## config.mk

```make
export PLATFORM = ihp-sg13g2
export DESIGN_NAME = wave_trig_capture
export DESIGN_NICKNAME = d
export VERILOG_FILES = /design/src/rtl/wave_trig_capture.sv
export SDC_FILE = /design/constraint.sdc
export NUM_CORES = 2
export LEC_CHECK = 0
export ABC_AREA = 1
export BUFFER_PORTS_ARGS = -buffer_cell sg13g2_buf_2
export CORE_ASPECT_RATIO = 0.6
export CORE_MARGIN = 20
export CORE_UTILIZATION = 25
export DETAILED_ROUTE_END_ITERATION = 12
export PLACE_DENSITY = 0.36
export RECOVER_POWER = 50
export SLEW_MARGIN = 10
export SYNTH_ARGS = -nofsm -noshare
export SYNTH_HDL_FRONTEND = slang
export SYNTH_SLANG_ARGS = --single-unit
```

## constraint.sdc

```tcl
create_clock -name clk -period 2.1 [get_ports clk]
set_clock_uncertainty 0.1 [all_clocks]
set_input_delay 0.105 -clock clk [delete_from_list [all_inputs] [get_ports clk]]
set_output_delay 0.105 -clock clk [all_outputs]
set_load 0.02 [all_outputs]
```

## src/rtl/wave_trig_capture.sv

```systemverilog
// wave_trig_capture: pre/post-trigger waveform capture into a 2^AW-entry ring buffer.
// Define WAVE_TRIG_AUTO_EN to force a trigger after AUTO_TMO samples spent waiting.
module wave_trig_capture #(
    parameter int          DT_W     = 8,
    parameter int          AW       = 8,
    parameter logic [31:0] AUTO_TMO = 32'd1_000_000
) (
    input  logic            clk,
    input  logic            rst,
    input  logic [DT_W-1:0] sample_in,
    input  logic            sample_vld,
    input  logic            arm,
    input  logic [DT_W-1:0] trig_level,
    input  logic            trig_edge,
    input  logic [AW-1:0]   pre_len,
    input  logic [AW-1:0]   rd_addr,
    output logic [DT_W-1:0] rd_data,
    output logic            busy,
    output logic            done,
    output logic            auto_trig
);
    localparam int DEPTH = 1 << AW;

    typedef enum logic [2:0] {IDLE, PREFILL, WAIT_TRIG, POSTFILL, DONE} state_t;

    state_t          state_q, state_d;
    logic [AW-1:0]   wr_ptr_q, wr_ptr_d, pre_q, pre_d, trig_ptr_q, trig_ptr_d;
    logic [AW:0]     cnt_q, cnt_d, post_need;
    logic [DT_W-1:0] prev_q, prev_d, rd_data_q;
    logic            prev_vld_q, prev_vld_d, auto_q, auto_d;
    logic            acc, hit, fire, tmo_hit;
    logic [DT_W-1:0] mem [DEPTH];

`ifdef WAVE_TRIG_AUTO_EN
    logic [31:0] tmo_q, tmo_d;
    assign tmo_hit = (tmo_q + 32'd1 == AUTO_TMO);
`else
    assign tmo_hit = 1'b0;
`endif

    assign busy      = state_q inside {PREFILL, WAIT_TRIG, POSTFILL};
    assign done      = state_q == DONE;
    assign auto_trig = auto_q;
    assign rd_data   = rd_data_q;
    assign acc       = busy && sample_vld;
    assign post_need = (AW+1)'(DEPTH) - {1'b0, pre_q};
    assign hit       = prev_vld_q && (trig_edge ? (prev_q >= trig_level && sample_in < trig_level)
                                                : (prev_q < trig_level && sample_in >= trig_level));
    assign fire      = state_q == WAIT_TRIG && acc && (hit || tmo_hit);

    always_comb begin
        state_d    = state_q;
        wr_ptr_d   = acc ? wr_ptr_q + 1'b1 : wr_ptr_q;
        pre_d      = pre_q;
        trig_ptr_d = trig_ptr_q;
        cnt_d      = cnt_q;
        prev_d     = acc ? sample_in : prev_q;
        prev_vld_d = prev_vld_q | acc;
        auto_d     = auto_q;
`ifdef WAVE_TRIG_AUTO_EN
        tmo_d      = (state_q == WAIT_TRIG && acc) ? tmo_q + 32'd1 : tmo_q;
`endif
        if (arm && !busy) begin
            // pre_len is AW bits wide, so it can never exceed DEPTH-1
            state_d    = PREFILL;
            pre_d      = pre_len;
            wr_ptr_d   = '0;
            cnt_d      = '0;
            prev_vld_d = 1'b0;
            auto_d     = 1'b0;
`ifdef WAVE_TRIG_AUTO_EN
            tmo_d      = '0;
`endif
        end else begin
            case (state_q)
                PREFILL: begin
                    if (pre_q == '0) begin
                        state_d = WAIT_TRIG;
                    end else if (acc) begin
                        cnt_d   = (cnt_q + 1'b1 == {1'b0, pre_q}) ? '0 : cnt_q + 1'b1;
                        state_d = (cnt_q + 1'b1 == {1'b0, pre_q}) ? WAIT_TRIG : PREFILL;
                    end
                end
                WAIT_TRIG: begin
                    if (fire) begin
                        trig_ptr_d = wr_ptr_q;
                        cnt_d      = (AW+1)'(1);
                        auto_d     = tmo_hit && !hit;
                        state_d    = (post_need == (AW+1)'(1)) ? DONE : POSTFILL;
                    end
                end
                POSTFILL: begin
                    if (acc) begin
                        cnt_d   = cnt_q + 1'b1;
                        state_d = (cnt_q + 1'b1 == post_need) ? DONE : POSTFILL;
                    end
                end
                default: ;
            endcase
        end
    end

    always_ff @(posedge clk or posedge rst) begin
        if (rst) begin
            state_q    <= IDLE;
            wr_ptr_q   <= '0;
            pre_q      <= '0;
            trig_ptr_q <= '0;
            cnt_q      <= '0;
            prev_q     <= '0;
            prev_vld_q <= 1'b0;
            auto_q     <= 1'b0;
            rd_data_q  <= '0;
`ifdef WAVE_TRIG_AUTO_EN
            tmo_q      <= '0;
`endif
        end else begin
            state_q    <= state_d;
            wr_ptr_q   <= wr_ptr_d;
            pre_q      <= pre_d;
            trig_ptr_q <= trig_ptr_d;
            cnt_q      <= cnt_d;
            prev_q     <= prev_d;
            prev_vld_q <= prev_vld_d;
            auto_q     <= auto_d;
            rd_data_q  <= mem[trig_ptr_q - pre_q + rd_addr];
`ifdef WAVE_TRIG_AUTO_EN
            tmo_q      <= tmo_d;
`endif
        end
    end

    // buffer contents survive reset
    always_ff @(posedge clk) begin
        if (acc) mem[wr_ptr_q] <= sample_in;
    end
endmodule

```

# Yosys cells after proc, flatten, opt, wreduce, memory -nomap -nowiden
# Memory sizes are Yosys's and may differ from the RTL's. A register that Yosys moved wholly into a read port is not among the register bits.
# Index checks and enable logic that the tools add are counted.
[classes] bitwise_logic=2 order_cmp=4 add_sub_neg=5 mux=25 n_reduce_logical=18 eq_ne=12
[ops] operator="two-way mux 9 bit" count=6
[ops] operator="one-hot mux 9 bit (3 select lines)" count=1
[ops] operator="two-way mux 3 bit" count=7
[ops] operator=">= comparator 8 bit" count=2
[ops] operator="< comparator 8 bit" count=2
[ops] operator="two-way mux 8 bit" count=2
[ops] operator="adder 9 x 1 -> 9 bit, second input constant" count=1
[ops] operator="== test 9 x 1 -> 1 bit, second input constant" count=1
[ops] operator="== test 9 x 8 -> 1 bit" count=1
[ops] operator="== test 9 bit" count=1
[ops] operator="inequality test 3 x 2 -> 1 bit, second input constant" count=3
[ops] operator="one-hot mux 3 bit (3 select lines)" count=1
[ops] operator="subtractor 9 x 8 -> 9 bit, first input constant" count=1
[ops] operator="adder 8 x 1 -> 8 bit, second input constant" count=1
[ops] operator="adder 8 bit" count=1
[ops] operator="zero test 8 bit" count=1
[ops] operator="subtractor 8 bit" count=1
[ops] operator="logical AND 1 bit" count=7
[ops] operator="two-way mux 1 bit" count=7
[ops] operator="== test 3 x 2 -> 1 bit, second input constant" count=2
[ops] operator="nonzero test 2 bit" count=3
[ops] operator="AND reduction 5 bit" count=1
[ops] operator="inequality test 4 x 2 -> 1 bit, second input constant" count=1
[ops] operator="AND reduction 4 bit" count=1
[ops] operator="11 further kinds" count=11
[totals] ram_bits=2048 mem_count=1 elab_cells=75 ff_bits=46
[mem_list] name="mem" words=256 word_bits=8 read_ports=1 rd_ports_with_merged_regs=1 wr=1 line_no="32" rtl="logic [DT_W-1:0] mem [DEPTH];"

# Logic depth before layout (Yosys ltp)
[logic_depth] ltp_word=8 depth_mapped=24 ltp_nobuf=19

# Worst setup path after synthesis
# Ideal clock, no wire load.
[synth_timing] path_type="register to register" from="register pre_q[2]" to="register rd_data_q[1] (netlist: rd_data[1]) (read register of mem)" setup_time_ps=118 setup_slack_ps=200 path_stages_with_launch=19 synth_period_minus_slack_ps=1900 n_path_buf=5 t_arrival_ps=1682 path_cell_list="dfrbpq_1 buf_16 xnor2_1 xnor2_1 xor2_1 xor2_1 buf_8 inv_4 buf_16 buf_16 buf_8 nand2_1 nand3_1 nand3_1 nand3_1 nand3_1 nand2_2 nand2_2 nand2_2"
[synth_via] elab_chain_cells=2
[synth_lines] item="start: declaration" line_no="27" rtl="logic [AW-1:0] wr_ptr_q, wr_ptr_d, pre_q, pre_d, trig_ptr_q, trig_ptr_d;"
[synth_lines] item="start signal: assignment" line_no="120" rtl="pre_q <= pre_d;"
[synth_lines] item="subtractor 8 bit" line_no="126" rtl="rd_data_q <= mem[trig_ptr_q - pre_q + rd_addr];"
[synth_lines] item="adder 8 bit" line_no="126"
[synth_lines] item="end: declaration" line_no="29" rtl="logic [DT_W-1:0] prev_q, prev_d, rd_data_q;"
# Every way passes these cells.
# A chain may end at the register's enable or synchronous reset.

# Final worst setup path
[layout_timing] from="register pre_q[1]" to="register rd_data_q[3] (netlist: rd_data[3]) (read register of mem)"
# Same word-level chain as after synthesis.

==> run metrics <==
Syn Std Cell Area 202000 um2; Total Power 154000 uW; slew of the pin with the lowest slew margin 0.416 ns; vias in the first global route 99077; Chip Height 735 um; outcome complete, but fails checks; CP max stage delay 0.30 ns; TritonCTS Sinks 2101; Avg Cell Area, Syn 15.1 um2; Starting Density 25.1%; final WL 560000 um; CTS Buf Count 336; routability-driven placement congestion ratio 0.452; crit-path leading delay family simple AND/OR/NAND/NOR gates; final setup fails approximately 1300; Clk pin slew, worst setup/hold paths 0.03 ns; Netlist cell types 34; Via-to-Cell Ratio 5.44; Crit Path Class flip-flop to flip-flop; crit-path max FO 8; CTS tree built; Slew Limit Fails 0; Final Hold Viols 0; DR vias 92348; Tcrit/Tclk final 127%; pins over their fanout limit 2; Seq cells post-synth roughly 2100; overall routing resource usage 7.89%; Critical Path AT 2.92 ns; CP max-delay cell nand3_1; Synth Instances around 13000; n_taps 0; Yosys top cell area share 51.1%; top post-synthesis cells by area dfrbpq_1 51%, nand2_1 14%, o21ai_1 12%, nand3_1 4.5%, buf_4 3.4%; Bufs on Longest Clock Path 4; Peak Freq roughly 370 MHz; fillcell total 53889; layout cell share with drive strength beyond 1 roughly a tenth; Row Count 183; Remaining Overflow, GRT 0; worst skew pair latency 0.49 ns; # DRC 0; H-tree Lvls 6; Buffers & Inverters on Critical Path 5; Sequential cell area 103000 um2; largest net degree at the start of global routing 9; failing checks fanout limit, setup timing; YS warnings 1; # IOs 48; DIE WIDTH 1200 um; area leader, netlist dfrbpq_1; critical path endpoint category flip-flop; WL/cell 33.0 um; Max-Cap Viols 0; Startpoint Class flip-flop; static power due to leakage around 36 uW; Slew headroom a little over four fifths; HP Class flip-flop to flip-flop; # nets final 16962; port buffer count 46; RSZ-0062 raised after global routing yes; peak supply drop roughly 160000 uV; Seq/Total Area, Yosys 51.1%; die area about 900000 um2; Period minus WS final 2.67 ns; Post-synth top flop dfrbpq_1; Layout Cells excl Fill about 17000; Layout area overhead 22.3%; multi-input logic area 78100 um2; DP Wirelength 439000 um; Initial DRT Pass Iterations 5; Cells after DPL ~16000; 1st-iter DRT viols 3115; Power Density 626 nW/um2; Critical Path, Cell by Cell xnor2_1 > nand2_2 > buf_1 > nand2b_1 > xor2_1 > buf_2 > nor2_2 > nor2_2 > nor2_2 > nor2_2 > buf_1 > buf_2 > buf_1 > nand3_1 > nand3_1 > nand3_1 > nand3_1 > nand2_2 > nand2_2 > nand2_2; Critical Path RT 2.36 ns; Final WS setup -0.569 ns; core area 802000 um2; number of antenna violations at the first check in global routing 26; global-route wire length before repair 786000 um; antenna-violating nets left 0; CTS root buf buf_16
synth_stat cells, types with 6 or more instances:
cell,number
nand2_2,53
dfrbpq_1,2101
buf_16,15
nor2b_1,522
and2_1,7
buf_4,474
nand3b_1,11
nor2_1,58
nand2_1,3894
nor3_1,11
nand2b_1,505
a21oi_1,541
a22oi_1,12
nor2_2,16
buf_1,320
mux2_1,9
buf_2,412
xnor2_1,30
inv_1,581
buf_8,166
xor2_1,12
o21ai_1,2610
nand4_1,6
nand3_1,993
worst register-to-register path, delay by kind of cell, from the launching register on:
| family | cells | stage delay (ns) |
|---|---|---|
| and+or+nand+nor | 13 | 1.21 |
| buffers and inverters | 5 | 0.74 |
| xor gates and xnor gates | 2 | 0.26 |
| DFF | 1 | 0.23 |
flip-flops by register name, summed over array words and instances, names as in the netlist:
| name | flops |
|---|---|
| trig_ptr_q | 8 |
| state_q | 3 |
| mem | 2048 |
| pre_q | 8 |
| prev_q | 8 |
| prev_vld_q | 1 |
| cnt_q | 9 |
| rd_data | 8 |
| wr_ptr_q | 8 |
worst paths after layout:
check	to	start	slack, ns	depth (start not counted)
worst max-delay path	rd_data[3]$_DFF_PP0_	pre_q[1]$_DFFE_PP0P_	-0.57	20
worst min-delay path	mem[39][1]$_DFFE_PP_	mem[39][1]$_DFFE_PP_	0.18	2
worst max register to register	rd_data[3]$_DFF_PP0_	pre_q[1]$_DFFE_PP0P_	-0.57	20
worst min register to register	mem[39][1]$_DFFE_PP_	mem[39][1]$_DFFE_PP_	0.18	2
max in group asynchronous	prev_q[7]$_DFFE_PP0P_	rst	0.99	5
min in group asynchronous	trig_ptr_q[7]$_DFFE_PP0P_	rst	0.46	3
kinds of logic after synthesis:
group           Yosys count  share of synthesized area, %
other cells               2                       0.00720
mux                       9                        0.0810
compound gates         3163                          14.2
flops                  2101                          51.1
buf+inv                1976                          10.3
xor+xnor                 42                         0.303
simple gates           6089                          24.0
cell usage in the layout, fill, tap and decap left out, types with 6 or more instances in the layout:
cell type / synthesis / routed
nor2_2: 16 / 15
nor3_1: 11 / 11
nand2b_1: 505 / 503
nand2_2: 53 / 123
a22oi_1: 12 / 12
nand3b_1: 11 / 11
a21oi_1: 541 / 528
nor2b_1: 522 / 520
buf_1: 320 / 1281
dlygate4sd3_1: 0 / 62
nand4_1: 6 / 6
xnor2_1: 30 / 30
o21ai_1: 2610 / 2610
nand2_1: 3894 / 3824
xor2_1: 12 / 12
a21oi_2: 0 / 13
nor2_1: 58 / 59
dfrbpq_1: 2101 / 2097
tiehi: 1 / 2048
buf_8: 166 / 301
inv_1: 581 / 581
and2_1: 7 / 6
nand3_1: 993 / 993
antennanp: 0 / 8
buf_2: 412 / 476
mux2_1: 9 / 9
buf_4: 474 / 366
buf_16: 15 / 445
timing repair:
action,4_1_cts,5_1_grt
pin swaps,71,82
setup endpoints to repair,369,887
setup buffers,34,20
hold buffers,62,1
gates resized for setup,170,155
hold endpoints to repair,275,1
stage by stage:
stage                     util [%]  TNS (ns)  area, um2  setup slack, ns  hold slack, ns
after floorplan                  -         0     216000            0.200           0.104
after global placement        28.2    -22.48     226000           -0.971           0.176
after detailed placement      28.2    -23.92     226000            -1.18           0.178
after CTS                     30.6     -5.15     246000           -0.578         0.00881
after global routing          30.7   -429.65     246000           -0.823          0.0192
final                         30.8    -78.72     246000           -0.569           0.181
power breakdown:
| part | switching, uW | internal (uW) | total (uW) |
|---|---|---|---|
| clock network | 14000 | 26700 | 40700 |
| registers | 511 | 55800 | 56300 |
| logic | 33100 | 24100 | 57200 |
layout make-up:
class | instances | area share [%]
tie cells | 2049 | 6.03
inverters | 589 | 1.33
diodes | 8 | 0.0177
repair buffers | 2545 | 12.1
multi-input cells | 9303 | 31.7
flip-flops and latches | 2101 | 41.8
clock buffers | 386 | 7.09
layer usage:
metal	routed length, um	track usage, %	up-vias
Metal1	-	-	50007
Metal5	139	0	-
Metal3	315000	16.6	514
Metal4	4480	0.0454	12
Metal2	240000	14.6	41815
No activity file was read; power rests on OpenSTA's default activity.
